**config.mk**
```make
export PLATFORM = ihp-sg13g2
export DESIGN_NAME = instr_fetch_unit
export DESIGN_NICKNAME = d
export VERILOG_FILES = /design/src/rtl/instr_fetch_unit.sv
export SDC_FILE = /design/constraint.sdc
export NUM_CORES = 1
export LEC_CHECK = 0
export ABC_AREA = 0
export ABC_CLOCK_PERIOD_IN_PS = 1760
export BUFFER_PORTS_ARGS = -buffer_cell sg13g2_buf_2
export CAP_MARGIN = 20
export CORE_UTILIZATION = 61
export DETAILED_ROUTE_END_ITERATION = 16
export HOLD_SLACK_MARGIN = 0.15
export PLACE_DENSITY = 0.8
export SLEW_MARGIN = 20
export SYNTH_ARGS = -nofsm -noshare
export SYNTH_HDL_FRONTEND = slang
export SYNTH_SLANG_ARGS = --single-unit
```
**constraint.sdc**
```tcl
create_clock -name clk -period 1.76 [get_ports clk]
set_input_delay 0.088 -clock clk [delete_from_list [all_inputs] [get_ports clk]]
set_output_delay 0.088 -clock clk [all_outputs]
set_load 0.05 [all_outputs]
```
**src/rtl/instr_fetch_unit.sv**
```systemverilog
`default_nettype none
// +----------------------------------------------------------------------------+
// | Module      : instr_fetch_unit                                             |
// | Description : Instruction fetch unit with an internal 2**AW x 32 program   |
// |               memory. It fetches words sequentially from address 0 and     |
// |               issues them to the datapath over a valid/ready handshake. It |
// |               stops on a halt word (bits [31:29] == 3'b111) or at the end  |
// |               of memory.                                                   |
// | Options     : FETCH_WRAP_EN - wrap pc to 0 after the last word instead of  |
// |               halting. The halt word is then the only exit.                |
// | Revision    : 1.0 - initial release                                        |
// +----------------------------------------------------------------------------+
module instr_fetch_unit #(
   parameter int AW = 4
) (
   input  logic          clk,
   input  logic          reset,
   input  logic          start,
   input  logic          prog_we,
   input  logic [AW-1:0] prog_addr,
   input  logic [31:0]   prog_data,
   input  logic          ins_ready,
   output logic [31:0]   INS,
   output logic          ins_valid,
   output logic [AW-1:0] pc,
   output logic          busy,
   output logic          halted
);

   localparam int          c_DEPTH   = 2 ** AW;
   localparam logic [AW-1:0] c_PC_LAST = {AW{1'b1}};

   typedef enum logic [1:0] {
      S_IDLE  = 2'd0,
      S_FETCH = 2'd1,
      S_ISSUE = 2'd2,
      S_HALT  = 2'd3
   } state_t;

   state_t        r_state;
   state_t        w_state_nxt;
   logic [AW-1:0] r_pc;
   logic [AW-1:0] w_pc_nxt;
   logic [31:0]   r_ins;
   logic [31:0]   w_ins_nxt;
   logic          r_valid;
   logic          w_valid_nxt;
   logic          w_mem_we;
   logic [31:0]   w_fetch_word;

   // Program memory is deliberately outside the reset domain so a program
   // loaded before reset survives it.
   logic [31:0]   r_mem [c_DEPTH];

   // Program memory write port; only honoured while the unit is not running.
   always_ff @(posedge clk) begin
      if (w_mem_we) begin
         r_mem[prog_addr] <= prog_data;
      end
   end

   // State and datapath registers; reset aborts any fetch or issue at once.
   always_ff @(posedge clk or negedge reset) begin
      if (!reset) begin
         r_state <= S_IDLE;
         r_pc    <= '0;
         r_ins   <= '0;
         r_valid <= 1'b0;
      end else begin
         r_state <= w_state_nxt;
         r_pc    <= w_pc_nxt;
         r_ins   <= w_ins_nxt;
         r_valid <= w_valid_nxt;
      end
   end

   // Next-state and next-datapath logic for the fetch/issue sequence.
   always_comb begin
      w_state_nxt  = r_state;
      w_pc_nxt     = r_pc;
      w_ins_nxt    = r_ins;
      w_valid_nxt  = r_valid;
      w_mem_we     = 1'b0;
      w_fetch_word = r_mem[r_pc];

      case (r_state)
         S_IDLE, S_HALT: begin
            // A write in the same cycle as start lands before the first
            // fetch, so that fetch sees the new contents.
            w_mem_we = prog_we;
            if (start) begin
               w_pc_nxt    = '0;
               w_state_nxt = S_FETCH;
            end
         end
         S_FETCH: begin
            if (w_fetch_word[31:29] == 3'b111) begin
               // Halt word is consumed here and never reaches the datapath.
               w_valid_nxt = 1'b0;
               w_state_nxt = S_HALT;
            end else begin
               w_ins_nxt   = w_fetch_word;
               w_valid_nxt = 1'b1;
               w_state_nxt = S_ISSUE;
            end
         end
         S_ISSUE: begin
            if (r_valid && ins_ready) begin
               w_valid_nxt = 1'b0;
               if (r_pc != c_PC_LAST) begin
                  w_pc_nxt    = r_pc + 1'b1;
                  w_state_nxt = S_FETCH;
               end else begin
`ifdef FETCH_WRAP_EN
                  w_pc_nxt    = '0;
                  w_state_nxt = S_FETCH;
`else
                  // End of memory: stop with pc left on the last word.
                  w_state_nxt = S_HALT;
`endif
               end
            end
         end
         default: begin
            w_state_nxt = S_IDLE;
         end
      endcase
   end

   assign INS       = r_ins;
   assign ins_valid = r_valid;
   assign pc        = r_pc;
   assign busy      = (r_state == S_FETCH) || (r_state == S_ISSUE);
   assign halted    = (r_state == S_HALT);

endmodule
`default_nettype wire

```
## Word-level counts from Yosys, hierarchy flattened

Memories as Yosys holds them, arrays and structs flattened.
Cells that the tools add are included.

| word-level totals | value |
|---|---|
| bits in registers | 39 |
| bits in writable memories | 512 |
| bits of input ports | 41 |
| output and inout port bits | 39 |
| memories | 1 |

| cells by class | value |
|---|---|
| add/sub/neg operators | 1 |
| eq/ne operators | 8 |
| multiplexer cells | 15 |
| bitwise logic cells | 1 |
| reduce and logical (&&, ||, !) cells | 10 |

Memory list:

| name | words | width | rd ports | clocked after memory_dff | write ports | RTL line | text |
|---|---|---|---|---|---|---|---|
| r_mem | 16 | 32 | 1 | 0 | 1 | 53 | `logic [31:0] r_mem [c_DEPTH];` |

Operator list:

| operator | count |
|---|---|
| 4-bit two-way mux | 3 |
| 4-bit one-hot mux with 2 select lines | 1 |
| 1-bit two-way mux | 6 |
| 2-bit two-way mux | 3 |
| 2-bit != test, second input constant | 3 |
| 2-bit one-hot mux with 3 select lines | 1 |
| 2-bit AND reduction | 3 |
| 4-bit by 1-bit adder with 4-bit output, second input constant | 1 |
| 2-bit equality test, second input constant | 2 |
| 4-bit != test, second input constant | 1 |
| 4-bit AND reduction | 1 |
| 2-bit nonzero test | 2 |
| 3-bit equality test, second input constant | 1 |
| 2-bit by 1-bit equality test with 1-bit output, second input constant | 1 |
| 2-bit logical NOT | 1 |
| 1-bit one-hot mux with 2 select lines | 1 |
| 2-bit OR reduction | 1 |
| 1-bit logical AND | 1 |
| 1-bit logical OR | 1 |
| 1-bit inverter | 1 |

## Logic depth before layout (Yosys ltp)

Gate-level depths: netlist of run 1.

| logic depth | value |
|---|---|
| word-level depth | 5 |
| depth in mapped cells | 10 |

## Least setup slack after synthesis of run 1

Ideal clock, no wire load.

| timing path | value |
|---|---|
| kind | reg2reg |
| from | register r_pc[0], in the netlist pc[0] |
| to | register r_ins[0], in the netlist INS[0] |
| arrival time | 1.375 ns |
| path slack | 0.262 ns |
| stages on the path, launching flop included | 7 |
| path buffers | 3 |
| clock period less this slack | 1.498 ns |
| cells stage by stage | dfrbpq_1 -> buf_8 -> buf_4 -> buf_2 -> mux4_1 -> mux4_1 -> mux2_1 |

| between the ends | value |
|---|---|
| longest elaborated chain between the ends | 4 |

Ends and longest elaborated chain:

| item | RTL line | text |
|---|---|---|
| start, declared | 42 | `logic [AW-1:0] r_pc;` |
| start signal, assigned | 71 | `r_pc <= w_pc_nxt;` |
| memory 16 x 32 bit * | n/a |  |
| 3-bit equality test | 97 | `if (w_fetch_word[31:29] == 3'b111) begin` |
| 1-bit inverter (no line) | n/a |  |
| 2-bit AND reduction (no line) | n/a |  |
| end signal, assigned | 72 | `r_ins <= w_ins_nxt;` |
| end, declared | 44 | `logic [31:0] r_ins;` |

Mark *: on every way between the ends. The rest lies on a longest branch, timed or not.
A chain may end at the register's enable or synchronous reset.

## Worst setup path after layout of run 1

| timing path | value |
|---|---|
| from | register r_pc[1], in the netlist pc[1] |
| to | register r_ins[14], in the netlist INS[14] |

Same word-level chain as after synthesis.

==> summary.txt, run 1 <==
Status
  • Outcome: complete, but fails checks
  • Failing checks: max-fanout violations

STA
  • Setup violations, final: 0
  • Period utilization: 93.4%
  • Fin. Hold Viols: 0
  • Clk_skew: 0.00628 ns
  • Unrepaired setup endpoints after global routing: no
  • Worst slew pin tran: 0.400 ns
  • Max Slew Vio Count: 0
  • Max-fanout violation count: 1
  • Rel. slew slack: 84.1%
  • Fmax: 608 MHz
  • Minimum clock period: 1.64 ns
  • Setup TNS: 0 ns

Finish
  • ANT cells: 0
  • Layout Cells excl Fill: 2303
  • Share of cells above drive strength 1: 12.8%
  • Number of nets in the layout: 2334
  • Area delta synth->final: 19.0%

Floorplanning
  • Die height: 312 um
  • Rows: 72
  • Core area: 0.0751 sq mm
  • Initial Util: 62.1%
  • Die Area: 0.0971 sq mm
  • Die W: 312 um
  • Tap cells: 0
  • Num ports: 80

Route
  • Wire length on Metal4: 1.90 mm
  • Post-route ant nets: 0
  • DR WL Metal3: 32.9 mm
  • WL final: 81.0 mm
  • WL/cell: 35.2 um
  • Drt initial violations: 713
  • DR vias: 14300
  • Avg Vias per Cell: 6.20
  • Drc violations: 0
  • Metal2 wire length: 46.1 mm
  • Drt first pass iters: 4

Synth
  • Post-Synthesis Cells: 1524
  • Synth Area per Inst: 30.6 sq um
  • Yosys Warn Count: 1
  • Count of cell types in the netlist: 31
  • Mapped Area: 0.0467 sq mm
  • Number of synthesized register bits: 551
  • Seq/Total Area, Yosys: 57.8%

CTS
  • TritonCTS Buffers: 86
  • Sink Count: 551
  • Clock tree root driver cell: buf_8
  • Clk slew on worst S/H paths: 0.02 ns
  • Worst-Skew Late Latency: 0.41 ns
  • # H-tree levels: 4
  • TritonCTS clock tree: done
  • CTS max path bufs: 3

Placement
  • RePlAce Congestion: 0.463
  • Port Buf Inserts: 79
  • Detailed placer's ending HPWL: 58.5 mm
  • Placed Instances: 2163

Worst setup path
  • CP Launch Type: flop
  • CP Class: reg -> reg
  • Critical Path End Type: flop
  • Max FO, Critical Path: 6
  • Arr. time, crit path: 1.93 ns
  • Crit path required time: 2.05 ns

GRT
  • GR Overflow Total: 0
  • Largest net degree at the start of global routing: 17
  • Vias in the first global route: 15600
  • Global-route usage over all layers: 10.8%
  • Initial antenna violation count: 0
  • First-pass GRT wire length: 122 mm

Power
  • Maximum VDD drop: 0.0151 V
  • Static leakage: 1710 nW
  • Power per cell area: 856 mW/mm^2

Worst hold path
  • Hold Crit Class: in -> reg

Job
  • Maximum Capacitance Violations: 0
-- placed cells by master (no fill, tap or decap), types with 4 or more instances in the layout --
master and instances:
nand2_1 10, buf_1 131, nand3_1 6, nor3_1 4
mux2_1 543, o21ai_1 6, nor2_2 7, nand2b_1 6
tiehi 512, buf_8 22, buf_2 140, dlygate4sd3_1 40
buf_16 98, nor3_2 4, nor2_1 9, buf_4 16
a21oi_1 9, dfrbpq_1 551, mux4_1 157, inv_1 7
-- stage by stage --
stage	cell area, sq um	setup WS, ns	hold slack, ns	utilization, %	power (W)
after floorplan	50400	0.262	0.167	-	0.0335
after global placement	50400	0.0995	0.264	67.2	0.0353
after detailed placement	50400	0.0864	0.265	67.2	0.0357
after CTS	55500	0.0481	0.186	73.9	0.0476
after global routing	55500	0.0178	0.202	73.9	0.0490
final	55500	0.116	0.236	73.9	0.0475
-- worst max-delay path: stages (launching register included) --
cell      delay [ns]
dfrbpq_1        0.19
buf_2           0.15
buf_1           0.22
mux4_1          0.27
nor2_1          0.10
nor3_2          0.17
buf_8           0.14
buf_2           0.12
mux2_1          0.17
-- worst paths after layout --
path                         start  cells past startpoint       endpoint  slack (ns)
max in group asynchronous    reset                      4        INS[11]        0.90
min in group asynchronous    reset                      2        INS[27]        0.39
setup reg to reg             pc[1]                      8        INS[14]        0.12
setup / recovery             pc[1]                      8        INS[14]        0.12
hold / removal             prog_we                      5  r_mem[15][15]        0.24
hold reg to reg            INS[29]                      2        INS[29]        0.30
-- repair_timing --
| item | 4_1_cts | 5_1_grt |
|---|---|---|
| setup buffers | 0 | 2 |
| hold endpoints to repair | 360 | 0 |
| hold buffers | 40 | 0 |
| gates resized for setup | 0 | 1 |
| endpoints found under the setup margin | 0 | 6 |
-- where the power goes --
part / internal [W] / switching (W)
Combinational: 0.00595 / 0.00344
Clock: 0.00795 / 0.00381
Sequential: 0.0244 / 0.00197
Total: 0.0383 / 0.00922
-- cells by family (layout without fill, tap and decap cells) --
logic type      after synthesis  in the layout  synth area share, %
flops                       551            551                 57.8
compound gates               20             20                0.416
simple gates                 61             61                 1.28
mux                         703            703                 34.1
buf+inv                     188            456                 6.38
other cells                   1            512               0.0156
-- final cells by class --
cell class / instances / area, sq um
sequential: 551 / 27000
fill: 2724 / 19600
multi-input combinational: 784 / 16700
clock buffer: 97 / 4380
tie: 512 / 3720
timing repair buffer: 350 / 3690
inverter: 8 / 47.2
clock inverter: 1 / 5.44
-- synthesized netlist by cell type, drive strengths merged --
library cell	count	share of area (%)
a21o	2	0.054
nor2	16	0.30
nor3	8	0.22
dfrbpq	551	58
tiehi	1	0.016
nor2b	4	0.093
mux2	546	21
inv	8	0.10
nand4	3	0.070
mux4	157	13
nand2	10	0.16
o21ai	6	0.12
a21oi	9	0.17
a22oi	3	0.070
or3	1	0.027
nand3	6	0.12
nand2b	7	0.15
nor4	1	0.023
buf	180	6.3
nand3b	3	0.082
and2	2	0.039
-- metal layers --
layer	share of wire [%]	global-route usage (%)	vias to the layer above
Metal2	57	28.6	6821
Metal3	41	15.8	177
Metal1	-	-	7269
Metal4	2.3	0.232	4
Metal5	0.0086	0	-
-- state kept, by name (all words and copies together) (netlist names) --
| name | cells |
|---|---|
| INS | 32 |
| r_state | 2 |
| r_mem | 512 |
| pc | 4 |
| ins_valid | 1 |
(Power assumes the default switching activity.)
==> run 2: changes to the inputs <==
--- a/config.mk
+++ b/config.mk
@@ -6,13 +6,13 @@
 export NUM_CORES = 1
 export LEC_CHECK = 0
 export ABC_AREA = 0
-export ABC_CLOCK_PERIOD_IN_PS = 1760
+export ABC_CLOCK_PERIOD_IN_PS = 1500
 export BUFFER_PORTS_ARGS = -buffer_cell sg13g2_buf_2
 export CAP_MARGIN = 20
-export CORE_UTILIZATION = 61
+export CORE_UTILIZATION = 55
 export DETAILED_ROUTE_END_ITERATION = 16
 export HOLD_SLACK_MARGIN = 0.15
-export PLACE_DENSITY = 0.8
+export PLACE_DENSITY = 0.76
 export SLEW_MARGIN = 20
 export SYNTH_ARGS = -nofsm -noshare
 export SYNTH_HDL_FRONTEND = slang
==> constraint.sdc (replaced) <==
create_clock -name clk -period 1.5 [get_ports clk]
set_input_delay 0.075 -clock clk [delete_from_list [all_inputs] [get_ports clk]]
set_output_delay 0.075 -clock clk [all_outputs]
set_load 0.05 [all_outputs]
==> run 2 against run 1 <==
Effect of this change:
- the flow still finishes with violations (max-fanout violations)
- sequential share of layout area shrank 0.65 points
- setup slack lost 0.063 ns
- maximum frequency up 14%
- register-to-register slack got worse by 0.06 ns
- via count down 1.2%
- hold slack worse by 0.034 ns
- clock power increased by 17%
- clock skew about the same
- combinational power is 19% higher
- largest cell class unchanged
- die area grew 9.7%
- core utilization decreased by 6.6 points
==> summary.txt, run 2 (synthesized netlist as in run 1, its figures left out) <==
Status
  • Outcome: complete, but fails checks
  • Failing checks: max-fanout violations

Power
  • Comb power frac: 19.9% (about the same)
  • Total internal power: 0.0452 W (+18%)
  • Clock power share: 24.7% (about the same)
  • Maximum VDD drop: 0.0280 V (+86%)
  • Reg power frac: 55.3% (-0.2 points)
  • Power per cell area: 995 mW/mm^2 (+16%)
  • Net switching power: 0.0108 W (+18%)
  • Switching share of total power: 19.3% (-0.049 points)
  • Static leakage: 2200 nW (+29%)

Floorplanning
  • Die W: 326 um (+4.7%)
  • Initial Util: 55.8% (-6.3 points)
  • Core area: 0.0836 sq mm (+11%)
  • Tap cells: 0 (unchanged)
  • Die height: 326 um (+4.7%)
  • Rows: 76 (+5.6%)
  • Die Area: 0.106 sq mm (+9.7%)
  • Num ports: 80 (unchanged)

GRT
  • Initial antenna violation count: 0 (unchanged)
  • Vias in the first global route: 15800 (+1.1%)
  • Largest net degree at the start of global routing: 17 (unchanged)
  • Global-route usage over all layers: 10.1% (-0.76 points)
  • First-pass GRT wire length: 123 mm (+0.79%)
  • GR Overflow Total: 0 (unchanged)

CTS
  • CTS max path bufs: 3 (unchanged)
  • Sink Count: 551 (unchanged)
  • Worst-Skew Late Latency: 0.32 ns (-0.09 ns)
  • # H-tree levels: 4 (unchanged)
  • Clk slew on worst S/H paths: 0.03 ns (about the same)
  • TritonCTS clock tree: done
  • TritonCTS Buffers: 86 (unchanged)
  • Clock tree root driver cell: buf_16

Placement
  • Post-Place Cell Area: 0.0511 sq mm (+1.3%)
  • RePlAce Congestion: 0.468 (+1.1%)
  • Port Buf Inserts: 79 (unchanged)
  • Placed Instances: 2184 (+0.97%)
  • Detailed placer's ending HPWL: 59.6 mm (+1.7%)
  • Dpl ws: -0.0753 ns (-0.162 ns)

STA
  • Clk_skew: 0.00678 ns (+0.000498 ns)
  • Worst slew pin tran: 0.490 ns (+0.0905 ns)
  • Rel. slew slack: 80.4% (-3.6 points)
  • Final setup margin: 0.0531 ns (-0.0634 ns)
  • Minimum clock period: 1.45 ns (-0.197 ns)
  • Fin. Hold Viols: 0 (unchanged)
  • Fmax: 691 MHz (+14%)
  • Setup violations, final: 0 (unchanged)
  • Period utilization: 96.5% (+3.1 points)
  • Hold Slack: 0.202 ns (-0.0337 ns)
  • Max Slew Vio Count: 0 (unchanged)
  • Max-fanout violation count: 1 (unchanged)
  • Unrepaired setup endpoints after global routing: no

Finish
  • Max FFs per register: 512 (unchanged)
  • Number of nets in the layout: 2354 (+0.86%)
  • Top reg by flops: r_mem
  • Area delta synth->final: 20.6%
  • Share of cells above drive strength 1: 14.5% (+1.7 points)
  • Most common cell after layout, fill and taps aside: dfrbpq_1
  • Layout Cells excl Fill: 2323 (+0.87%)
  • ANT cells: 0 (unchanged)
  • Commonest non-fill, non-tap cells in the layout: dfrbpq_1, mux2_1, tiehi, mux4_1, buf_2
  • Post-layout instance area: 0.0563 sq mm (+1.4%)

Route
  • Top Metal Used: Metal5
  • Drt initial violations: 549 (-23%)
  • Drt first pass iters: 4 (unchanged)
  • Wire length on Metal4: 790 um (-58%)
  • WL final: 82.0 mm (+1.3%)
  • Drc violations: 0 (unchanged)
  • DR vias: 14100 (-1.2%)
  • Post-route ant nets: 0 (unchanged)
  • Metal2 wire length: 46.1 mm (about the same)
  • WL/cell: 35.3 um (+0.40%)
  • DR WL Metal3: 35.1 mm (+6.6%)
  • Avg Vias per Cell: 6.07 (-2.1%)

Worst setup path
  • Crit path top cell by count: mux4_1
  • R2r endpoint: INS[16]
  • Reg2reg path depth: 5 (-3)
  • Cell chain of the critical path: buf_2 > buf_1 > mux4_1 > mux4_1 > mux2_1
  • CP Class: reg -> reg
  • CP Launch Type: flop
  • Critical Path Slowest Stage Cell: buf_1
  • Crit path required time: 1.70 ns (-0.35 ns)
  • Reg-to-reg critical path startpoint: pc[0]
  • Critical Path End Type: flop
  • Arr. time, crit path: 1.65 ns (-0.28 ns)
  • Max FO, Critical Path: 8 (+2)
  • Setup slack, reg-to-reg: 0.05 ns (-0.06 ns)
  • Max incr delay on CP: 0.33 ns (+0.06 ns)

Worst hold path
  • Hold Crit Class: in -> reg
  • Hold path cells: 4 (-1)
  • Hold Crit Endpoint: r_mem[3][29]
  • Hold_sp: prog_addr[0]

Job
  • Maximum Capacitance Violations: 0 (unchanged)
-- run 2: cell count changes in the layout (fill, tap and decap cells not counted), moves of 2 or more --
cell | previous run | this run
a21oi_1 | 9 | 7
a21oi_2 | 0 | 2
buf_1 | 131 | 123
buf_16 | 98 | 104
buf_2 | 140 | 130
buf_4 | 16 | 35
buf_8 | 22 | 39
dfrbpq_1 | 551 | 546
dfrbpq_2 | 0 | 5
dlygate4sd3_1 | 40 | 36
nor2_1 | 9 | 7
nor2_2 | 7 | 9
-- run 2: final cells by class --
class / instances / area [sq um]
flip-flops and latches: 551 / 27000
multi-input cells: 784 / 16700
repair buffers: 370 / 4410
tie cells: 512 / 3720
inverters: 8 / 47.2
clock inverters: 1 / 5.44
clock buffers: 97 / 4400
fillers: 3385 / 27300
-- run 2: how the worst max path moves through the flow --
stage               cells after the start            end  startpoint
floorplan                               6         INS[0]       pc[0]
finish                                  5        INS[16]       pc[0]
global route                            6        INS[20]       pc[0]
global placement                        8        INS[25]       pc[1]
CTS                                     8  r_mem[12][28]  r_state[1]
detailed placement                      8        INS[15]       pc[1]
-- run 2: power by group through the flow --
stage | combinational [W] | clock [W] | sequential (W)
CTS | 0.0111 | 0.0139 | 0.0310
global route | 0.0119 | 0.0145 | 0.0315
global placement | 0.0106 | 0 | 0.0309
finish | 0.0112 | 0.0138 | 0.0310
floorplan | 0.00863 | 0 | 0.0307
detailed placement | 0.0109 | 0 | 0.0311
-- run 2: critical path: cells and delay by family, from the launching register on --
family | cells | cell delay, ns
multiplexers | 3 | 0.64
flip-flops | 1 | 0.19
buffers and inverters | 2 | 0.49
-- run 2: timing repair --
| action | 4_1_cts | 5_1_grt |
|---|---|---|
| endpoints found under the hold margin | 349 | 0 |
| hold buffers | 36 | 0 |
| endpoints found under the setup margin | 30 | 198 |
| setup buffers | 1 | 4 |
| pin swaps | 2 | 8 |
| resized for setup | 5 | 29 |
-- run 2: metal layers --
metal | up-vias | track usage, %
Metal5 | - | 0
Metal4 | 2 | 0.0478
Metal3 | 126 | 15.8
Metal1 | 7320 | -
Metal2 | 6650 | 25.2
-- run 2: per-stage QoR --
| step | util (%) | setup TNS, ns | total power (W) |
|---|---|---|---|
| 5_1_grt | 67.4 | 0 | 0.0579 |
| 2_1_floorplan | - | 0 | 0.0393 |
| 4_1_cts | 67.2 | 0 | 0.0560 |
| 6_report | 67.4 | 0 | 0.0560 |
| 3_3_place_gp | 61.2 | 0 | 0.0416 |
| 3_5_place_dp | 61.2 | -1.02 | 0.0420 |
